**src/rtl/instr_fetch_unit.sv**
```systemverilog
// Instruction fetch unit for the 16-bit multicycle CPU.
// Holds PC and the instruction register, and runs a level-based req/ready
// read of instruction memory. stall freezes the controller while a fetch is
// outstanding. fault flags a fetch that timed out waiting for mem_ready.
module instr_fetch_unit #(
  parameter logic [15:0] RESET_PC = 16'h0000,
  parameter int          TIMEOUT  = 15
) (
  input  logic        clk,
  input  logic        rst,
  input  logic        PCWrite,
  input  logic        IRWrite,
  input  logic [15:0] Result,
  input  logic [15:0] mem_rdata,
  input  logic        mem_ready,
  output logic        mem_req,
  output logic [15:0] mem_addr,
  output logic [15:0] PC,
  output logic [15:0] Instr,
  output logic        stall,
  output logic        fault
);

  typedef enum logic [1:0] {
    IDLE = 2'd0,
    REQ  = 2'd1,
    WAIT = 2'd2
  } state_t;

  localparam logic [7:0] TIMEOUT_CNT = 8'(TIMEOUT);

  state_t      state_reg, state_next;
  logic [15:0] pc_reg;
  logic [15:0] instr_reg, instr_next;
  logic [15:0] addr_reg, addr_next;
  logic        req_reg, req_next;
  logic        fault_reg, fault_next;
  logic [7:0]  cnt_reg, cnt_next;
  logic [7:0]  cnt_plus;

  assign cnt_plus = cnt_reg + 8'd1;

  // Program counter: loaded from the result bus whenever the controller asks,
  // independent of any fetch in flight (mem_addr keeps its own copy).
  always_ff @(posedge clk or negedge rst) begin
    if (!rst) begin
      pc_reg <= RESET_PC;
    end else if (PCWrite) begin
      pc_reg <= Result;
    end
  end

  // Fetch FSM state and datapath registers.
  always_ff @(posedge clk or negedge rst) begin
    if (!rst) begin
      state_reg <= IDLE;
      instr_reg <= 16'h0000;
      addr_reg  <= RESET_PC;
      req_reg   <= 1'b0;
      fault_reg <= 1'b0;
      cnt_reg   <= 8'd0;
    end else begin
      state_reg <= state_next;
      instr_reg <= instr_next;
      addr_reg  <= addr_next;
      req_reg   <= req_next;
      fault_reg <= fault_next;
      cnt_reg   <= cnt_next;
    end
  end

  // Next-state logic: request is registered so mem_req/mem_addr stay stable
  // for the whole handshake; the timeout fires on the WAIT cycle whose
  // increment would bring the counter to TIMEOUT.
  always_comb begin
    state_next = state_reg;
    instr_next = instr_reg;
    addr_next  = addr_reg;
    req_next   = req_reg;
    fault_next = fault_reg;
    cnt_next   = cnt_reg;
    case (state_reg)
      IDLE: begin
        if (IRWrite) begin
          addr_next  = pc_reg;
          req_next   = 1'b1;
          state_next = REQ;
        end
      end
      REQ: begin
        if (mem_ready) begin
          instr_next = mem_rdata;
          req_next   = 1'b0;
          state_next = IDLE;
        end else begin
          cnt_next   = 8'd0;
          state_next = WAIT;
        end
      end
      WAIT: begin
        if (mem_ready) begin
          instr_next = mem_rdata;
          req_next   = 1'b0;
          cnt_next   = 8'd0;
          state_next = IDLE;
        end else if (cnt_plus == TIMEOUT_CNT) begin
          fault_next = 1'b1;
          req_next   = 1'b0;
          cnt_next   = 8'd0;
          state_next = IDLE;
        end else begin
          cnt_next = cnt_plus;
        end
      end
      default: begin
        req_next   = 1'b0;
        cnt_next   = 8'd0;
        state_next = IDLE;
      end
    endcase
  end

  // Stall is combinational so the controller freezes in the IRWrite cycle.
  always_comb begin
    stall = (state_reg != IDLE) || ((state_reg == IDLE) && IRWrite);
  end

  assign mem_req  = req_reg;
  assign mem_addr = addr_reg;
  assign PC       = pc_reg;
  assign Instr    = instr_reg;
  assign fault    = fault_reg;

endmodule

```
**config.mk**
```make
export PLATFORM = ihp-sg13g2
export DESIGN_NAME = instr_fetch_unit
export DESIGN_NICKNAME = d
export VERILOG_FILES = /design/src/rtl/instr_fetch_unit.sv
export SDC_FILE = /design/constraint.sdc
export NUM_CORES = 1
export LEC_CHECK = 0
export BUFFER_PORTS_ARGS = -buffer_cell sg13g2_buf_4
export CAP_MARGIN = 30
export CORE_ASPECT_RATIO = 0.6
export CORE_MARGIN = 25
export CORE_UTILIZATION = 38
export DETAILED_ROUTE_END_ITERATION = 6
export SLEW_MARGIN = 5
export SYNTH_ARGS = -nofsm -noshare
export SYNTH_HDL_FRONTEND = slang
export SYNTH_SLANG_ARGS = --single-unit
```
**constraint.sdc**
```tcl
create_clock -name clk -period 2.07 [get_ports clk]
set_clock_uncertainty 0.15 [all_clocks]
set_input_delay 0.5175 -clock clk [delete_from_list [all_inputs] [get_ports clk]]
set_output_delay 0.5175 -clock clk [all_outputs]
set_load 0.05 [all_outputs]
```
# == Word level (Yosys, flattened, before mapping) ==
# Index checks and enable logic that the tools add are counted.
# classes
n_addsub,1
n_eq_ne,7
n_mux,14
n_bitwise,2
reduce_logical,11
# op_table
operator,count
8-bit two-way mux,3
8-bit one-hot mux with 3 select lines,1
"8-bit by 1-bit adder with 8-bit output, second input constant",1
"8-bit by 4-bit equality test with 1-bit output, second input constant",1
2-bit two-way mux,4
2-bit AND reduction,4
"2-bit != test, second input constant",3
2-bit one-hot mux with 3 select lines,1
3-bit AND reduction,2
1-bit two-way mux,4
"3-bit != test, second input constant",1
1-bit one-hot mux with 3 select lines,1
"2-bit by 1-bit equality test with 1-bit output, second input constant",1
"2-bit equality test, second input constant",1
2-bit logical NOT,1
1-bit NOT,2
2-bit nonzero test,1
2-bit OR reduction,1
1-bit logical AND,1
1-bit logical OR,1
# word_totals
reg_bits,60
input_bits,37
output_inout_bits,51
wordCells,42

# == Depth between registers and ports, before layout ==
# Gate-level depths: netlist (run 1).
# depth
depth_word,5
depth_mapped,6
depth_no_buf,4

# == Least setup slack after synthesis (run 1) ==
# Ideal clock, no wire load.
# synth_path
kind,input to output
from,input IRWrite
to,output stall
t_arrival_ns,0.777
path_slack_ns,0.625
path_stages,1
cell_sequence,nand2b_1
# synth_between
elab_chain_len,2
# synth_lines
item,line,rtl
start: declaration,12,"input logic IRWrite,"
1-bit logical AND,125,stall = (state_reg != IDLE) || ((state_reg == IDLE) && IRWrite);
1-bit logical OR,125,
end: declaration,20,"output logic stall,"
# No other way between the ends.

# == Worst setup path after layout (run 1) ==
# layout_path
from,register state_reg[0]
to,output stall
# layout_between
elab_chain_len,3
elab_cells_between_ends,4
cone_classes,reduce/logical (4)
# layout_lines
item,line,rtl
start: declaration,32,"state_t state_reg, state_next;"
start signal: assignment,63,state_reg <= state_next;
2-bit logical NOT,125,
1-bit logical AND,125,
1-bit logical OR *,125,
# Mark *: on every way between the ends. The rest lies on a longest branch, timed or not.

==> flow_metrics.py, run 1 <==
metrics = {
    "layout": {
        "areaGrowthSynthToFinish_pct": 44.7,
        "final_cells": 302,
        "n_fill_cell": 597,
        "drive_gt1_share_pct": 35.1,
        "nets": 337,
        "n_antenna_cell": 0,
        "final_area_um2": 6590,
    },
    "yosys": {
        "syn_area_um2": 4560,
        "synth_area_leaders": "dfrbpq_1, mux2_1, o21ai_1",
        "ys_ff_latch": 60,
        "yosysMostFrequentCell": "dfrbpq_1",
        "ys_top_cells_by_count": "dfrbpq_1, mux2_1, nand2_1",
        "synth.largest_area_cell": "dfrbpq_1",
        "yosysSeqAreaShare_pct": 64.5,
        "synth_top_area_share_pct": 64.5,
        "avgSynthCellArea_um2": 24.8,
        "synth_fp_nets": 221,
        "ys.flop_type": "dfrbpq_1",
        "yosysWarnings": 1,
        "yosysUniqueCellTypes": 25,
        "netlist_instances": 184,
    },
    "sta": {
        "slew_headroom_pct": 85.9,
        "fin_crit_sh_pct": 72.8,
        "fmax_mhz": 663,
        "drv_fanout": 1,
        "drv_slew": 0,
        "final.setup.tns_ns": 0,
        "worst_pin_slew_ns": 0.355,
        "rsz0062_at_grt": "false",
        "hold_viol_final": 0,
        "setup_viol": 0,
        "fin_crit_ns": 1.51,
    },
    "routing": {
        "ant_nets": 0,
        "wl_um": 9290,
        "vias": 1674,
        "drtPass1Iterations": 3,
        "drt-initial-drc-count": 76,
        "drc": 0,
        "wl_per_cell_um": 30.8,
        "viasPerCell": 5.54,
    },
    "placed_design": {
        "dp_cells": 281,
        "placed_area_um2": 5820,
        "gp_congestion": 0.554,
        "place.port_buffers": 87,
        "post-dp-hpwl_um": 7430,
    },
    "run_status": {
        "violations": "max-fanout violations",
        "outcome": "finished, violations left",
    },
    "critical_path": {
        "worstPathArrival_ns": 0.84,
        "critPathLaunchType": "flip-flop",
        "critPathRequiredTime_ns": 1.40,
        "crit_fanout": 8,
        "cp.buffers_inverters": 1,
        "crit_chain": "nor2_1 -> nand2b_1 -> buf_4",
        "end_kind": "output pin",
        "path_class": "reg -> out",
        "crit_slowest_cell": "dfrbpq_1",
        "max_stage_delay_ns": 0.23,
        "crit_family": "flip-flops",
    },
    "worst_hold_path": {
        "min_path_type": "reg -> reg",
    },
    "floorplan": {
        "rows": 22,
        "core_area_um2": 11700,
        "ios": 88,
        "taps": 0,
        "die_area_um2": 25800,
        "dieHeight_um": 135,
        "fp.dieW_um": 191,
        "start_util_pct": 39.0,
    },
    "power_and_ir_drop": {
        "power.density_nw_per_um2": 710,
        "max-vdd-ir-drop_mv": 6.32,
        "leakage_nw": 382,
    },
    "cts": {
        "cts_max_path_buffers": 2,
        "cts_resized": 0,
        "clk-insertion-delay-late_ns": 0.29,
        "cts_tree": "done",
        "root_buffer": "buf_8",
        "numCtsBuffers": 17,
        "cts_hold_buffers": 0,
        "cts_sinks": 60,
        "htree_num_levels": 4,
        "path_clk_slew_ns": 0.03,
        "cts_setup_buffers": 0,
    },
    "global_routing": {
        "grt-ovfl-total": 0,
        "track_usage_pct": 5.13,
        "grt_pass1_vias": 1922,
        "antenna_found_initial": 0,
        "grt_max_degree": 17,
        "grt_first_pass_wirelength_um": 14100,
    },
    "run": {
        "cap_viol_max_count": 0,
    },
}
-- logic make-up (layout without fill, tap and decap cells) --
family | count (synthesis) | count (layout) | synth area share, %
AOI/OAI and AO/OA | 21 | 21 | 4.50
xor gates and xnor gates | 1 | 1 | 0.319
buffers and inverters | 18 | 136 | 4.02
DFF | 60 | 60 | 64.5
muxes | 49 | 49 | 19.6
and+or+nand+nor | 35 | 35 | 7.09
-- metrics by stage --
| step | setup slack (ns) | utilization, % | power, mW | hold WS [ns] |
|---|---|---|---|---|
| final | 0.562 | 56.4 | 4.68 | 0.141 |
| after global routing | 0.463 | 56.4 | 4.84 | 0.156 |
| after CTS | 0.552 | 56.4 | 4.73 | 0.141 |
| after detailed placement | 0.552 | 49.8 | 3.14 | 0.133 |
| after global placement | 0.594 | 49.8 | 3.13 | 0.134 |
| after floorplan | 0.625 | - | 2.69 | 0.138 |
-- layout make-up --
type | instances | area, µm² | area share, %
Multi-Input combinational cell | 106 | 1430 | 21.7
Inverter | 9 | 49.0 | 0.743
Clock buffer | 17 | 749 | 11.4
Sequential cell | 60 | 2940 | 44.6
Timing Repair Buffer | 106 | 1400 | 21.2
Clock inverter | 4 | 21.8 | 0.330
-- metal layers --
| layer | vias to the layer above | GRT usage [%] | wire (µm) |
|---|---|---|---|
| Metal5 | - | 0 | 0 |
| Metal1 | 924 | - | - |
| Metal2 | 746 | 10.9 | 4310 |
| Metal4 | 0 | 0 | 18 |
| Metal3 | 4 | 9.71 | 4960 |
-- path summary, 6_finish.rpt --
path,start,to,slack [ns],cells after the start
min in group asynchronous,rst,mem_addr[10],0.28,1
setup reg to reg,cnt_reg[0],cnt_reg[7],0.75,5
max in group asynchronous,rst,state_reg[1],0.94,3
hold / removal,fault,fault,0.14,1
setup / recovery,state_reg[0],stall,0.56,3
hold reg to reg,fault,fault,0.14,1
-- power by group --
part	switching, mW	internal (mW)	total (mW)
clock	0.420	1.16	1.58
combinational	0.617	0.449	1.07
sequential	0.116	1.92	2.03
total	1.15	3.53	4.68
-- cell usage in the layout, fill, tap and decap left out, types with 5 or more instances in the layout --
master,count
a21oi_1,7
buf_1,19
buf_16,16
buf_4,87
dfrbpq_1,60
inv_1,13
mux2_1,48
nand2_1,10
nand3_1,5
o21ai_1,9
Note: power is estimated with default switching activity, not from simulation.
==> run 2: changes to the inputs <==
--- a/config.mk
+++ b/config.mk
@@ -11,6 +11,7 @@
 export CORE_MARGIN = 25
 export CORE_UTILIZATION = 38
 export DETAILED_ROUTE_END_ITERATION = 6
+export PLACE_DENSITY = 0.66
 export SLEW_MARGIN = 5
 export SYNTH_ARGS = -nofsm -noshare
 export SYNTH_HDL_FRONTEND = slang
==> constraint.sdc (replaced) <==
create_clock -name clk -period 1.3 [get_ports clk]
set_clock_uncertainty 0.15 [all_clocks]
set_input_delay 0.325 -clock clk [delete_from_list [all_inputs] [get_ports clk]]
set_output_delay 0.325 -clock clk [all_outputs]
set_load 0.05 [all_outputs]
==> flow_metrics.py, run 2 (synthesized netlist as in run 1, its figures left out) <==
metrics = {
    "routing": {
        "ant_nets": 0,
        "drt-initial-drc-count": 105,
        "viasPerCell": 5.51,
        "drtPass1Iterations": 4,
        "wl_um": 9330,
        "wl_per_cell_um": 30.2,
        "vias": 1702,
        "drc": 0,
    },
    "power_and_ir_drop": {
        "max-vdd-ir-drop_mv": 8.54,
        "power.density_nw_per_um2": 1110,
        "internal_power_mw": 5.64,
        "seqPwrFrac_pct": 43.3,
        "p_switching_mw": 1.83,
        "p_sw_share_pct": 24.5,
        "p_clk_share_pct": 33.6,
        "leakage_nw": 380,
        "p_comb_share_pct": 23.2,
    },
    "critical_path": {
        "path_class": "reg -> out",
        "max_stage_delay_ns": 0.21,
        "crit_family": "flip-flops",
        "end_kind": "output pin",
        "crit_chain": "nor2_1 -> nand2b_1 -> buf_4",
        "critPathRequiredTime_ns": 0.82,
        "crit_slowest_cell": "dfrbpq_2",
        "r2r.worst_path.cells": 4,
        "cp.buffers_inverters": 1,
        "critPathLaunchType": "flip-flop",
        "timing.reg2reg.setup_slack_ns": 0.12,
        "cp.depth": 3,
        "crit_fanout": 8,
        "worstPathArrival_ns": 0.77,
    },
    "cts": {
        "cts_tree": "done",
        "numCtsBuffers": 17,
        "cts_sinks": 60,
        "cts_max_path_buffers": 2,
        "htree_num_levels": 4,
        "root_buffer": "buf_8",
        "cts_resized": 0,
        "path_clk_slew_ns": 0.03,
        "clk-insertion-delay-late_ns": 0.29,
        "cts_hold_buffers": 0,
        "cts_setup_buffers": 0,
    },
    "run": {
        "cap_viol_max_count": 0,
    },
    "sta": {
        "final.setup.tns_ns": 0,
        "slew_headroom_pct": 90.9,
        "worst_pin_slew_ns": 0.229,
        "hold_viol_final": 0,
        "drv_fanout": 1,
        "setup_viol": 0,
        "setup_ws_ns": 0.0566,
        "drv_slew": 0,
        "fin_crit_sh_pct": 95.6,
        "rsz0062_at_grt": "false",
        "fmax_mhz": 804,
        "fin_crit_ns": 1.24,
    },
    "floorplan": {
        "dieHeight_um": 135,
        "ios": 88,
        "taps": 0,
        "rows": 22,
        "fp.dieW_um": 191,
        "die_area_um2": 25800,
        "core_area_um2": 11700,
        "start_util_pct": 39.0,
    },
    "layout": {
        "drive_gt1_share_pct": 38.8,
        "nets": 344,
        "n_fill_cell": 578,
        "mostFrequentLayoutCell": "buf_4",
        "n_antenna_cell": 0,
        "final_cell_mix": "buf_4, dfrbpq_1, mux2_1, buf_16, buf_1",
        "areaGrowthSynthToFinish_pct": 47.6,
    },
    "global_routing": {
        "grt_pass1_vias": 2006,
        "grt_first_pass_wirelength_um": 14200,
        "antenna_found_initial": 0,
        "grt_max_degree": 17,
        "track_usage_pct": 5.18,
        "grt-ovfl-total": 0,
    },
    "run_status": {
        "violations": "max-fanout violations",
        "outcome": "finished, violations left",
    },
    "placed_design": {
        "post-dp-hpwl_um": 7530,
        "pre_cts_ws_ns": 0.102,
        "place.port_buffers": 87,
        "gp_congestion": 0.548,
    },
    "worst_hold_path": {
        "hold-path-cell-count": 2,
        "min_path_type": "in -> reg",
    },
}
-- run 2: path summary, 6_finish.rpt --
path                                    from           end
max in group asynchronous                rst         fault
worst max register to register    cnt_reg[2]    cnt_reg[5]
worst min register to register         fault         fault
worst min-delay path               Result[4]         PC[4]
min in group asynchronous                rst  mem_addr[14]
worst max-delay path            state_reg[0]         stall
-- run 2: stage by stage --
stage          hold WS (ns)  cells  area, µm²  total power [mW]  util (%)
5_1_grt              0.0492    309       6730              7.76      57.5
3_5_place_dp          0.133    288       5950              5.02      50.9
3_3_place_gp          0.131    288       5950              5.01      50.9
4_1_cts              0.0583    309       6720              7.57      57.5
2_1_floorplan         0.138    184       4560              4.28         -
6_report             0.0759    309       6730              7.48      57.5
-- run 2: final cells by class --
type,count,area (µm²),area share [%]
inverter,9,49.0,0.728
clock buffer,17,749,11.1
clock inverter,4,21.8,0.324
multi-input combinational,106,1430,21.3
sequential,60,2940,43.8
timing repair buffer,113,1530,22.7
-- run 2: power groups by stage --
stage	clock, mW	combinational, mW	sequential, mW
CTS	2.56	1.77	3.24
global route	2.65	1.83	3.28
floorplan	0	0.397	3.89
detailed placement	0	1.77	3.25
global placement	0	1.75	3.26
finish	2.51	1.73	3.23
-- run 2: worst register-to-register path, stage by stage (launching register included) --
cell	delay, ns
dfrbpq_1	0.24
nand4_1	0.25
nor3_1	0.24
nand3_1	0.13
o21ai_1	0.05
-- run 2: per-layer routing --
metal | up-vias | wire length, µm | track usage, %
Metal5 | - | 0 | 0
Metal4 | 0 | 10 | 0
Metal3 | 4 | 4910 | 9.75
Metal2 | 756 | 4420 | 11.0
Metal1 | 942 | - | -
==> run 3: changes to the inputs <==
--- a/config.mk
+++ b/config.mk
@@ -10,8 +10,9 @@
 export CORE_ASPECT_RATIO = 0.6
 export CORE_MARGIN = 25
 export CORE_UTILIZATION = 38
+export CTS_BUF_LIST = sg13g2_buf_4 sg13g2_buf_8
+export CTS_CLUSTER_SIZE = 5
 export DETAILED_ROUTE_END_ITERATION = 6
-export PLACE_DENSITY = 0.66
 export SLEW_MARGIN = 5
 export SYNTH_ARGS = -nofsm -noshare
 export SYNTH_HDL_FRONTEND = slang
==> constraint.sdc (replaced) <==
create_clock -name clk -period 1.55 [get_ports clk]
set_clock_uncertainty 0.15 [all_clocks]
set_input_delay 0.3875 -clock clk [delete_from_list [all_inputs] [get_ports clk]]
set_output_delay 0.3875 -clock clk [all_outputs]
set_load 0.05 [all_outputs]
==> flow_metrics.py, run 3 (synthesized netlist as in run 1, its figures left out) <==
metrics = {
    "routing": {
        "drtPass1Iterations": 4,
        "drt-initial-drc-count": 56,
        "wl_um": 9050,
        "vias": 1648,
        "drc": 0,
        "ant_nets": 0,
        "viasPerCell": 5.44,
        "wl_per_cell_um": 29.9,
    },
    "global_routing": {
        "grt_first_pass_wirelength_um": 13500,
        "grt-ovfl-total": 0,
        "antenna_found_initial": 0,
        "grt_max_degree": 17,
        "track_usage_pct": 4.92,
        "grt_pass1_vias": 1952,
    },
    "cts": {
        "cts_sinks": 60,
        "cts_max_path_buffers": 2,
        "path_clk_slew_ns": 0.02,
        "cts_tree": "done",
        "htree_num_levels": 4,
        "numCtsBuffers": 17,
        "clk-insertion-delay-late_ns": 0.22,
        "root_buffer": "buf_8",
        "cts_hold_buffers": 0,
        "cts_setup_buffers": 0,
        "cts_resized": 0,
    },
    "layout": {
        "n_fill_cell": 629,
        "mostFrequentLayoutCell": "buf_4",
        "multi_input_area_um2": 1430,
        "drive_gt1_share_pct": 37.0,
        "final_cell_mix": "buf_4, dfrbpq_1, mux2_1, buf_8, buf_1",
        "final_area_um2": 6270,
        "nets": 338,
        "seq_area_um2": 2940,
        "n_antenna_cell": 0,
        "areaGrowthSynthToFinish_pct": 37.6,
    },
    "critical_path": {
        "crit_fanout": 8,
        "end_kind": "output pin",
        "path_class": "reg -> out",
        "worstPathArrival_ns": 0.73,
        "critPathRequiredTime_ns": 1.01,
        "critPathLaunchType": "flip-flop",
    },
    "run_status": {
        "outcome": "finished, violations left",
        "violations": "max-fanout violations",
    },
    "sta": {
        "worst_pin_slew_ns": 0.348,
        "fin_crit_sh_pct": 81.8,
        "rsz0062_at_grt": "false",
        "slew_headroom_pct": 86.1,
        "final.setup.tns_ns": 0,
        "hold_viol_final": 0,
        "fmax_mhz": 789,
        "drv_fanout": 1,
        "setup_viol": 0,
        "drv_slew": 0,
        "fin_crit_ns": 1.27,
    },
    "floorplan": {
        "core_area_um2": 11700,
        "fp.dieW_um": 191,
        "taps": 0,
        "dieHeight_um": 135,
        "ios": 88,
        "start_util_pct": 39.0,
        "die_area_um2": 25800,
        "rows": 22,
    },
    "power_and_ir_drop": {
        "p_clk_share_pct": 23.0,
        "p_comb_share_pct": 26.5,
        "leakage_nw": 392,
        "max-vdd-ir-drop_mv": 10.9,
        "p_switching_mw": 1.42,
        "internal_power_mw": 3.97,
        "seqPwrFrac_pct": 50.5,
        "p_sw_share_pct": 26.3,
        "power_mw": 5.39,
        "power.density_nw_per_um2": 859,
    },
    "worst_hold_path": {
        "min_path_type": "reg -> reg",
    },
    "placed_design": {
        "placed_area_um2": 5850,
        "place.port_buffers": 87,
        "gp_congestion": 0.552,
        "post-dp-hpwl_um": 7420,
    },
    "run": {
        "cap_viol_max_count": 0,
    },
}
-- run 3: cell count changes in the layout (fill, tap and decap cells not counted) --
cell | previous run | this run
dfrbpq_1 | 58 | 60
dfrbpq_2 | 2 | 0
buf_16 | 16 | 0
buf_8 | 3 | 17
buf_4 | 92 | 88
-- run 3: layout make-up --
class                           count  area share (%)
Sequential cell                    60            46.9
Multi-Input combinational cell    106            22.9
Timing Repair Buffer              107            22.7
Clock buffer                       17            6.40
Inverter                            9           0.781
Clock inverter                      4           0.347
-- run 3: worst max-delay path: stages, from the launching register on --
cell      delay [ns]
dfrbpq_1        0.23
nor2_1          0.10
nand2b_1        0.08
buf_4           0.11
-- run 3: routing by layer --
layer / global-route usage [%] / routed length [µm] / vias up
Metal5: 0 / 0 / -
Metal4: 0 / 47 / 0
Metal3: 9.86 / 5000 / 9
Metal2: 9.72 / 4010 / 709
Metal1: - / - / 930
-- run 3: power by group through the flow --
stage	Sequential, mW	Clock [mW]	Combinational (mW)
floorplan	3.26	0	0.333
global placement	2.74	0	1.44
detailed placement	2.74	0	1.45
CTS	2.73	1.26	1.45
global route	2.76	1.33	1.50
finish	2.72	1.24	1.43
-- run 3: worst paths after layout --
check	start	end	slack, ns	cells after the start
min in group asynchronous	rst	PC[14]	0.23	1
worst min register to register	fault	fault	0.15	1
worst min-delay path	fault	fault	0.15	1
worst max-delay path	state_reg[0]	stall	0.28	3
max in group asynchronous	rst	cnt_reg[6]	0.59	3
worst max register to register	state_reg[0]	cnt_reg[1]	0.30	5
-- run 3: per-stage QoR --
stage,setup slack (ns),utilization (%),instances,hold slack (ns)
2_1_floorplan,0.365,-,184,0.138
3_3_place_gp,0.226,50.0,282,0.144
6_report,0.282,53.6,303,0.146
4_1_cts,0.265,53.6,303,0.153
3_5_place_dp,0.186,50.0,282,0.145
5_1_grt,0.177,53.6,303,0.165
